### config.mk
export PLATFORM = ihp-sg13g2
export DESIGN_NAME = multicycle_controller
export DESIGN_NICKNAME = d
export VERILOG_FILES = /design/src/rtl/mc_pkg.sv /design/src/rtl/mc_cond_unit.sv /design/src/rtl/multicycle_controller.sv
export SDC_FILE = /design/constraint.sdc
export NUM_CORES = 1
export LEC_CHECK = 0
export BUFFER_PORTS_ARGS = -buffer_cell sg13g2_buf_1
export CAP_MARGIN = 25
export CORE_AREA = 18 18 81 84
export DETAILED_ROUTE_END_ITERATION = 6
export DIE_AREA = 0 0 99 102
export PLACE_DENSITY = 0.64
export SETUP_SLACK_MARGIN = 0.4
export SLEW_MARGIN = 25
export SYNTH_ARGS = -nofsm -noshare
export SYNTH_HDL_FRONTEND = slang
export SYNTH_SLANG_ARGS = --single-unit
export TNS_END_PERCENT = 5
### constraint.sdc
create_clock -name clk -period 1.6 [get_ports clk]
set_clock_uncertainty 0.15 [all_clocks]
set_input_delay 0.08 -clock clk [delete_from_list [all_inputs] [get_ports clk]]
set_output_delay 0.08 -clock clk [all_outputs]
set_load 0.05 [all_outputs]
### src/rtl/mc_pkg.sv
// Shared types and constants for the multicycle controller and its condition unit.
package mc_pkg;

    typedef enum logic [3:0] {
        FETCH    = 4'd0,
        DECODE   = 4'd1,
        MEMADR   = 4'd2,
        MEMREAD  = 4'd3,
        MEMWB    = 4'd4,
        MEMWRITE = 4'd5,
        EXECUTER = 4'd6,
        EXECUTEI = 4'd7,
        ALUWB    = 4'd8,
        BRANCH   = 4'd9,
        BRANCHX  = 4'd10
    } state_e;

    localparam logic [3:0] CondEq = 4'b0000;
    localparam logic [3:0] CondNe = 4'b0001;
    localparam logic [3:0] CondCs = 4'b0010;
    localparam logic [3:0] CondCc = 4'b0011;
    localparam logic [3:0] CondMi = 4'b0100;
    localparam logic [3:0] CondPl = 4'b0101;
    localparam logic [3:0] CondVs = 4'b0110;
    localparam logic [3:0] CondVc = 4'b0111;
    localparam logic [3:0] CondHi = 4'b1000;
    localparam logic [3:0] CondLs = 4'b1001;
    localparam logic [3:0] CondGe = 4'b1010;
    localparam logic [3:0] CondLt = 4'b1011;
    localparam logic [3:0] CondGt = 4'b1100;
    localparam logic [3:0] CondLe = 4'b1101;
    localparam logic [3:0] CondAl = 4'b1110;

    localparam logic [3:0] AluAnd = 4'b0000;
    localparam logic [3:0] AluSub = 4'b0010;
    localparam logic [3:0] AluAdd = 4'b0100;
    localparam logic [3:0] AluCmp = 4'b1010;
    localparam logic [3:0] AluOrr = 4'b1100;
    localparam logic [3:0] AluMov = 4'b1101;

    localparam logic [1:0] ResAluOut    = 2'b00;
    localparam logic [1:0] ResData      = 2'b01;
    localparam logic [1:0] ResAluDirect = 2'b10;

    localparam logic [1:0] SrcBReg  = 2'b00;
    localparam logic [1:0] SrcBImm  = 2'b01;
    localparam logic [1:0] SrcBFour = 2'b10;

    localparam logic [5:0] FunctBx = 6'b010010;

endpackage

### src/rtl/mc_cond_unit.sv
// Flags register, flag-update enables and condition-code evaluation.
module mc_cond_unit
    import mc_pkg::*;
(
    input  logic       clk_i,
    input  logic       reset_i,
    input  logic       latch_i,
    input  logic       exec_i,
    input  logic [3:0] cond_i,
    input  logic [3:0] cmd_i,
    input  logic       s_i,
    input  logic [3:0] alu_flags_i,
    output logic       cond_ok_o,
    output logic [3:0] flags_o
);

    logic [3:0] flags_q, flags_d;
    logic       cond_ok_q, cond_ok_d;
    logic       n, z, c, v;
    logic       cond_pass;
    logic       is_cmp, upd_nz, upd_cv;

    assign {n, z, c, v} = flags_q;

    always_comb begin
        cond_pass = 1'b1;
        case (cond_i)
            CondEq:  cond_pass = z;
            CondNe:  cond_pass = ~z;
            CondCs:  cond_pass = c;
            CondCc:  cond_pass = ~c;
            CondMi:  cond_pass = n;
            CondPl:  cond_pass = ~n;
            CondVs:  cond_pass = v;
            CondVc:  cond_pass = ~v;
            CondHi:  cond_pass = c & ~z;
            CondLs:  cond_pass = ~c | z;
            CondGe:  cond_pass = (n == v);
            CondLt:  cond_pass = (n != v);
            CondGt:  cond_pass = ~z & (n == v);
            CondLe:  cond_pass = z | (n != v);
            default: cond_pass = 1'b1;
        endcase
    end

    // CMP exists only to set flags, so it writes all four even without S.
    assign is_cmp = (cmd_i == AluCmp);
    assign upd_nz = exec_i & cond_ok_q & (s_i | is_cmp);
    assign upd_cv = upd_nz & (is_cmp | (cmd_i == AluAdd) | (cmd_i == AluSub));

    always_comb begin
        flags_d   = flags_q;
        cond_ok_d = cond_ok_q;
        if (upd_nz) flags_d[3:2] = alu_flags_i[3:2];
        if (upd_cv) flags_d[1:0] = alu_flags_i[1:0];
        if (latch_i) cond_ok_d = cond_pass;
    end

    always_ff @(posedge clk_i) begin
        if (reset_i) begin
            flags_q   <= 4'b0000;
            cond_ok_q <= 1'b0;
        end else begin
            flags_q   <= flags_d;
            cond_ok_q <= cond_ok_d;
        end
    end

    assign cond_ok_o = cond_ok_q;
    assign flags_o   = flags_q;

endmodule

### src/rtl/multicycle_controller.sv
// Multicycle sequencing FSM for the ARM-subset datapath.
// Define MC_BX_EN to add the BX Rm instruction (BRANCHX state).
module multicycle_controller
    import mc_pkg::*;
#(
    parameter int unsigned STATE_W = 4
) (
    input  logic               clk,
    input  logic               reset,
    input  logic [3:0]         Cond,
    input  logic [1:0]         Op,
    input  logic [5:0]         Funct,
    input  logic [3:0]         Rd,
    input  logic [3:0]         ALUFlags,
    output logic               PCWrite,
    output logic               AdrSrc,
    output logic               MemW,
    output logic               IRWrite,
    output logic               RegW,
    output logic [1:0]         ResultSrc,
    output logic               ALUSrcA,
    output logic [1:0]         ALUSrcB,
    output logic [3:0]         ALUControl,
    output logic [1:0]         ImmSrc,
    output logic [1:0]         RegSrc,
    output logic               Illegal,
    output logic [STATE_W-1:0] State
);

    state_e     state_q, state_d;
    logic       cond_ok;
    logic [3:0] flags;
    logic [3:0] cmd;
    logic       pcw, irw, regw, memw;

    assign cmd = Funct[4:1];

    mc_cond_unit u_cond (
        .clk_i       (clk),
        .reset_i     (reset),
        .latch_i     (state_q == DECODE),
        .exec_i      ((state_q == EXECUTER) || (state_q == EXECUTEI)),
        .cond_i      (Cond),
        .cmd_i       (cmd),
        .s_i         (Funct[0]),
        .alu_flags_i (ALUFlags),
        .cond_ok_o   (cond_ok),
        .flags_o     (flags)
    );

    always_comb begin
        state_d    = FETCH;
        pcw        = 1'b0;
        irw        = 1'b0;
        regw       = 1'b0;
        memw       = 1'b0;
        AdrSrc     = 1'b0;
        ResultSrc  = ResAluOut;
        ALUSrcA    = 1'b0;
        ALUSrcB    = SrcBReg;
        ALUControl = AluAdd;
        Illegal    = 1'b0;
        case (state_q)
            FETCH: begin
                irw       = 1'b1;
                pcw       = 1'b1;
                ALUSrcA   = 1'b1;
                ALUSrcB   = SrcBFour;
                ResultSrc = ResAluDirect;
                state_d   = DECODE;
            end
            DECODE: begin
                ALUSrcA = 1'b1;
                ALUSrcB = SrcBFour;
                unique case (Op)
                    2'b00: begin
                        state_d = Funct[5] ? EXECUTEI : EXECUTER;
`ifdef MC_BX_EN
                        if (Funct == FunctBx) state_d = BRANCHX;
`endif
                    end
                    2'b01: state_d = MEMADR;
                    2'b10: state_d = BRANCH;
                    2'b11: begin
                        state_d = FETCH;
                        Illegal = 1'b1;
                    end
                endcase
            end
            EXECUTER: begin
                ALUSrcB    = SrcBReg;
                ALUControl = cmd;
                state_d    = ALUWB;
            end
            EXECUTEI: begin
                ALUSrcB    = SrcBImm;
                ALUControl = cmd;
                state_d    = ALUWB;
            end
            ALUWB: begin
                ResultSrc = ResAluOut;
                regw      = cond_ok & (cmd != AluCmp);
                pcw       = cond_ok & (cmd != AluCmp) & (Rd == 4'hF);
            end
            MEMADR: begin
                ALUSrcB = SrcBImm;
                state_d = Funct[0] ? MEMREAD : MEMWRITE;
            end
            MEMREAD: begin
                AdrSrc  = 1'b1;
                state_d = MEMWB;
            end
            MEMWB: begin
                ResultSrc = ResData;
                regw      = cond_ok;
                pcw       = cond_ok & (Rd == 4'hF);
            end
            MEMWRITE: begin
                AdrSrc = 1'b1;
                memw   = cond_ok;
            end
            BRANCH: begin
                ALUSrcB   = SrcBImm;
                ResultSrc = ResAluDirect;
                pcw       = cond_ok;
            end
`ifdef MC_BX_EN
            BRANCHX: begin
                ALUSrcB    = SrcBReg;
                ALUControl = AluMov;
                ResultSrc  = ResAluDirect;
                pcw        = cond_ok;
            end
`endif
            default: state_d = FETCH;
        endcase
    end

    always_ff @(posedge clk) begin
        if (reset) state_q <= FETCH;
        else       state_q <= state_d;
    end

    // Reset abandons an in-flight instruction, so no write may escape while it is held.
    assign PCWrite = pcw & ~reset;
    assign IRWrite = irw & ~reset;
    assign RegW    = regw & ~reset;
    assign MemW    = memw & ~reset;

    assign ImmSrc = Op;
    assign RegSrc = {Op == 2'b01, Op == 2'b10};
    assign State  = STATE_W'(state_q);

endmodule
Word level (Yosys, flattened, before mapping)
Cells that the tools add are included.
W data, S select, Z words.
{"block": "op_classes", "n_eq_ne": 32, "mux": 16, "bitwise_logic": 22, "n_reduce_logical": 9}
{"cell": "$eq A4 B4 Y1 const B", "n": 10}
{"cell": "$eq A4 B3 Y1 const B", "n": 9}
{"cell": "$eq A4 B2 Y1 const B", "n": 5}
{"cell": "$pmux W4 S5", "n": 1}
{"cell": "$pmux W4 S4", "n": 1}
{"cell": "$pmux W1 S14", "n": 1}
{"cell": "$and A1 B1 Y1", "n": 12}
{"cell": "$eq A4 B1 Y1 const B", "n": 2}
{"cell": "$logic_not A4 Y1", "n": 2}
{"cell": "$pmux W2 S2", "n": 2}
{"cell": "$reduce_or A2 Y1", "n": 4}
{"cell": "$mux W1", "n": 7}
{"cell": "$not A1 Y1", "n": 5}
{"cell": "$or A1 B1 Y1", "n": 5}
{"cell": "$eq A2 B2 Y1 const B", "n": 2}
{"cell": "$mux W4", "n": 1}
{"cell": "$ne A4 B4 Y1 const B", "n": 1}
{"cell": "$pmux W1 S4", "n": 1}
{"cell": "$mux W3", "n": 1}
{"cell": "$reduce_or A3 Y1", "n": 1}
{"cell": "$eq A2 B1 Y1 const B", "n": 1}
{"cell": "$logic_not A2 Y1", "n": 1}
{"cell": "$pmux W1 S2", "n": 1}
{"cell": "$eq A1 B1 Y1", "n": 1}
{"cell": "2 further kinds", "n": 2}
{"block": "totals", "register_bits": 9, "input_bits": 22, "out_inout_bits": 23, "word_cells": 83}

Longest topological paths before layout
{"block": "depth", "depth_word": 5, "ltp_mapped": 6, "mapped_depth_nobuf": 5}

By module
A second synthesis with hierarchy kept.
{"block": "hier_totals", "hier_cells": 114, "hier_area_um2": 1571.2}
{"mod": "multicycle_controller", "instances": 1, "cells_each": 68, "area_each_um2": 885.4, "seq_area_each_um2": 196.0}
{"mod": "mc_cond_unit", "instances": 1, "cells_each": 46, "area_each_um2": 685.8, "seq_area_each_um2": 244.9}

Worst setup path before layout
No wires, ideal clock.
{"block": "synth_path", "kind": "reg2out", "start": "register state_q[3] (netlist: State[3])", "end": "output port RegW", "arrival_ns": 1.379, "required_ns": 1.370, "setup_slack_ns": -0.009, "stages_incl_launch_ff": 5, "n_path_buf": 1, "path_cell_list": "dfrbpq_1 -> buf_4 -> nor2b_1 -> a21oi_1 -> nor4_1"}
{"block": "synth_via", "elab_chain_len": 3, "elab_cells_between_ends": 4}
{"item": "start: declaration", "line_no": "multicycle_controller.sv:30", "text": "state_e state_q, state_d;"}
{"item": "start signal: assignment", "line_no": "multicycle_controller.sv:141", "text": "else state_q <= state_d;"}
{"item": "$eq A4 B3 Y1 / $eq A4 B4 Y1 (equally long branches)", "line_no": "multicycle_controller.sv:63", "text": "case (state_q)"}
{"item": "$pmux W1 S2 *", "line_no": "multicycle_controller.sv:63"}
{"item": "$and A1 B1 Y1 *", "line_no": "multicycle_controller.sv:147", "text": "assign RegW = regw & ~reset;"}
{"item": "end: declaration", "line_no": "multicycle_controller.sv:19", "text": "output logic RegW,"}
Every way passes the cells marked *; elsewhere a longest branch is shown, timed or not.

Worst setup path after layout
{"block": "layout_path", "start": "register state_q[3] (netlist: State[3])", "end": "output port PCWrite"}
{"block": "layout_via", "elab_chain_len": 3, "elab_cells_between_ends": 6}
{"item": "$eq A4 B4 Y1 (tied with other cells)", "line_no": "multicycle_controller.sv:63"}
{"item": "$pmux W1 S4 *", "line_no": "multicycle_controller.sv:63"}
{"item": "$and A1 B1 Y1 *", "line_no": "multicycle_controller.sv:145", "text": "assign PCWrite = pcw & ~reset;"}
{"item": "end: declaration", "line_no": "multicycle_controller.sv:15", "text": "output logic PCWrite,"}
Marked as above.

==> results by stage <==
Run status:
- The flow ran to the end, but the final reports show violations.
- The checks that failed: negative hold slack.

Yosys:
- In this run the mean area of a mapped cell was 13.2 sq um.
- In this run, distinct cell masters in the synthesized netlist total 33.
- The share of synthesized area in the top cell type comes to 29.6%.
- The largest family of logic cells by synthesized area is simple AND/OR/NAND/NOR gates.
- The post-synthesis instance area is 1490 sq um.
- Measured against the total synthesized area, the mux share comes to 7.55%.
- The post-synthesis simple-gate area fraction is 38.5%.
- Summing the areas of all compound-gate instances in the mapped netlist gives 12.3% of the synthesized area.
- The sequential cell area fraction in the yosys report is 29.6%.
- In the post-synthesis netlist, the biggest area contributors are sg13g2_dfrbpq_1 (30%), sg13g2_nor2b_1 (5.5%), sg13g2_nand2_1 (4.9%).
- The number of instances in the synthesized netlist is 113.
- Of the total synthesized cell area, the portion taken by XOR and XNOR cells is 4.87%.
- The number of synthesized register bits is 9.
- For this run, the number of Yosys warnings is 1.
- Of all cell types, the one taking the most synthesized area is sg13g2_dfrbpq_1.

Timing:
- The time the worst path needs with I/O delays and setup is 1.23 ns.
- The actual slew at the worst max-slew pin is 0.233 ns.
- The max-fanout violation count is 0.
- On the final layout, the worst hold slack is -0.00497 ns.
- Derived from the worst setup path, the maximum achievable clock frequency is 0.813 GHz.
- The count of endpoints failing setup in the final report is 0.
- Setup repair after global routing could not meet its margin everywhere.
- The number of failing hold endpoints at the final stage is 1.
- The final period utilization is 76.9%.
- In this run the tightest slew margin relative to its limit is 90.7%.
- The number of pins with negative max-slew slack in the final report is 0.
- The total negative setup slack is 0 ns.

Clock network:
- The maximum level of the CTS H-tree is 1.
- In this run the deepest clock path goes through 2 buffers.
- The clock reaches the later pin of the worst-skew pair after 0.17 ns.
- The number of sinks on the clock net is 9.
- CTS placed an instance of sg13g2_buf_2 at the clock tree root.
- The clock buffer count from CTS is 3.
- Clock-pin slew was measured on the worst setup and hold paths at 0.06 ns.
- The TritonCTS clock tree is done.

Routing:
- The pre-antenna-repair detailed-routing pass consisted of 4 iterations.
- The detailed router finished its first iteration with 80 violations.
- The mean routed wirelength per cell is 22.1 microns.
- For this block, the via count after detailed routing is 932.
- Detailed routing placed a total of 1.50 mm of wire on Metal3.
- Summed over all nets, wire length on Metal4 after detailed routing comes to 99 microns.
- The wire length the detailed router placed on Metal2 is 2.27 mm.
- The total wire length after detailed routing is 3.87 mm.
- In this run the remaining antenna-violating nets after routing total 0.
- In the routed layout, each cell is associated on average with a via count of 5.33.
- In the routed design, unresolved DRC markers number 0.

Worst setup path:
- The register-to-register path setup slack is 0.45 ns.
- The slowest stage of the critical path is the sg13g2_dfrbpq_2 cell.
- The critical path startpoint category is a register.
- STA classifies the critical path endpoint as an output port.
- The largest stage delay on the critical path is 0.22 ns.
- In this design, the largest share of critical-path delay is due to simple AND/OR/NAND/NOR gates.
- The critical path goes through nor2b_2 -> nand2_1 -> o21ai_1 -> a22oi_1 -> nor3_2 -> buf_8.
- The data required time at the worst endpoint is 1.37 ns.
- The signal arrival time at the worst endpoint is 1.00 ns.
- The largest fanout on the critical path is 5.
- The total buffers and inverters traversed by the critical path is 1.
- The path type of the worst setup path is register to output port.

Finish:
- For this run, the post-layout net count is 198.
- The number of inserted filler cells in the final layout is 245.
- 0 antenna diodes ended up in the layout.
- The area added between synthesis and finish is 41.7%.
- Of the cells placed in the final design, the portion with a size suffix greater than 1 is 20.0%.

Placed design:
- Buffers placed on the I/O ports in this run total 44.
- The placer's final routability congestion estimate is 0.591.
- The half-perimeter wire length after placement is 3.16 mm.

Floorplanning:
- The effective utilization at floorplan is 37.1%.
- The die is 102 microns tall.
- The die covers 10100 sq um.
- For this design the top-level I/O count stands at 45.
- The core area is 4010 sq um.
- The number of standard-cell rows in the floorplan is 17.
- The die width is 99 microns.
- The number of tap instances is 0.

Global route:
- The via count of the first global-routing pass came to 928.
- After global routing the overflow that remains totals 0.
- Global routing used 5.47% of the available tracks across all layers.
- The initial antenna violation count is 0.
- Entering global routing, the biggest net connects 9 pins.
- The first global-routing pass estimated 6.02 mm of wire.

Power:
- Overall power consumption after layout is estimated at 0.000616 W.
- The power density of the placed cells is 292 nW/um^2.
- The leakage power is 129 nW.
- The peak ir drop on the vdd network is 0.00165 V.

Run:
- The number of max-capacitance violations reported is 0.

Worst hold path:
- The tightest min-delay check is of the input pin to register type.
-- worst min-delay path, cell delays in order --
cell            delay (ns)
sg13g2_buf_1          0.09
sg13g2_nand3_1        0.06
sg13g2_a21oi_1        0.05
-- layout by cell type, fill, tap and decap left out, types with 3 or more instances in the layout --
cell type	n
sg13g2_buf_1	42
sg13g2_nor2_1	10
sg13g2_nand2_1	10
sg13g2_buf_2	10
sg13g2_tiehi	9
sg13g2_nor2b_1	8
sg13g2_inv_1	8
sg13g2_nor3_2	7
sg13g2_dfrbpq_1	6
sg13g2_a22oi_1	6
sg13g2_and2_1	5
sg13g2_a21oi_1	5
sg13g2_o21ai_1	4
sg13g2_buf_4	4
sg13g2_dfrbpq_2	3
sg13g2_nand2b_1	3
sg13g2_and3_1	3
sg13g2_mux2_1	3
sg13g2_xor2_1	3
sg13g2_buf_8	3
-- flip-flops by register name, summed over array words and instances, names as in the netlist --
register / count
State: 4
u_cond.cond_ok_o: 1
u_cond.flags_o: 4
-- power breakdown --
group	internal (W)	total (W)	switching [W]
Clock	0.0000393	0.0000945	0.0000551
Combinational	0.0000731	0.000200	0.000127
Sequential	0.000315	0.000321	0.00000653
Total	0.000427	0.000616	0.000189
-- layer usage --
layer / GRT usage [%] / share of wire, % / vias to the layer above
Metal1: - / - / 515
Metal2: 15.5 / 59 / 401
Metal3: 7.25 / 39 / 16
Metal4: 0 / 2.6 / 0
Metal5: 0 / 0 / -
-- metrics by stage --
step	cell area [sq um]	util, %	std cells	hold slack [ns]	worst slack [ns]
2_1_floorplan	1590	-	121	-0.0119	0.231
3_3_place_gp	1890	47.1	164	0.139	0.368
3_5_place_dp	1890	47.1	164	0.145	0.340
4_1_cts	2050	51.1	174	0.0000501	0.372
5_1_grt	2110	52.6	175	0.00737	0.290
6_report	2110	52.6	175	-0.00497	0.370
-- kinds of logic after synthesis --
family | Yosys count
and+or+nand+nor | 61
xor gates and xnor gates | 5
other | 1
AOI/OAI and AO/OA | 18
buffers and inverters | 14
muxes | 5
DFF | 9
-- cell type report --
type | instances | area [sq um] | area share (%)
Sequential cell | 9 | 446 | 21.2
Inverter | 7 | 38.1 | 1.81
Clock inverter | 1 | 5.44 | 0.258
Clock buffer | 3 | 27.2 | 1.29
Multi-Input combinational cell | 89 | 1010 | 48.1
Tie cell | 9 | 65.3 | 3.10
Timing Repair Buffer | 57 | 513 | 24.3
-- synthesized netlist by cell type --
library cell / instances
sg13g2_nor2b_1: 9
sg13g2_mux4_1: 1
sg13g2_buf_4: 1
sg13g2_o21ai_1: 4
sg13g2_xnor2_1: 2
sg13g2_a21o_1: 1
sg13g2_nand3_1: 2
sg13g2_and4_1: 1
sg13g2_inv_1: 7
sg13g2_or3_1: 1
sg13g2_nand2b_1: 4
sg13g2_and2_1: 5
sg13g2_a221oi_1: 1
sg13g2_nor3_2: 2
sg13g2_buf_1: 4
sg13g2_dfrbpq_1: 9
sg13g2_and3_1: 3
sg13g2_xor2_1: 3
sg13g2_nand2_1: 10
sg13g2_nand4_1: 2
sg13g2_nor2_1: 10
sg13g2_mux2_2: 1
sg13g2_tiehi: 1
sg13g2_or4_1: 1
sg13g2_nor4_1: 2
sg13g2_nor3_1: 6
sg13g2_a22oi_1: 6
sg13g2_and2_2: 1
sg13g2_nor2b_2: 1
sg13g2_nand3b_1: 1
sg13g2_buf_2: 2
sg13g2_mux2_1: 3
sg13g2_a21oi_1: 6
-- timing repair --
| item | 4_1_cts | 5_1_grt |
|---|---|---|
| endpoints found under the hold margin | 1 | 0 |
| cloned | 0 | 0 |
| setup buffers | 5 | 1 |
| setup endpoints to repair | 13 | 16 |
| hold buffers | 1 | 0 |
| pin swaps | 3 | 4 |
| resized for setup | 22 | 10 |
-- path summary, 6_finish.rpt --
path                     start                to  cells after the start
min                   Funct[0]          State[1]                      3
max                   State[3]           PCWrite                      6
max reg2reg  u_cond.flags_o[3]  u_cond.cond_ok_o                      5
min reg2reg   u_cond.cond_ok_o  u_cond.cond_ok_o                      2
Power figures use the tool's default switching activity.
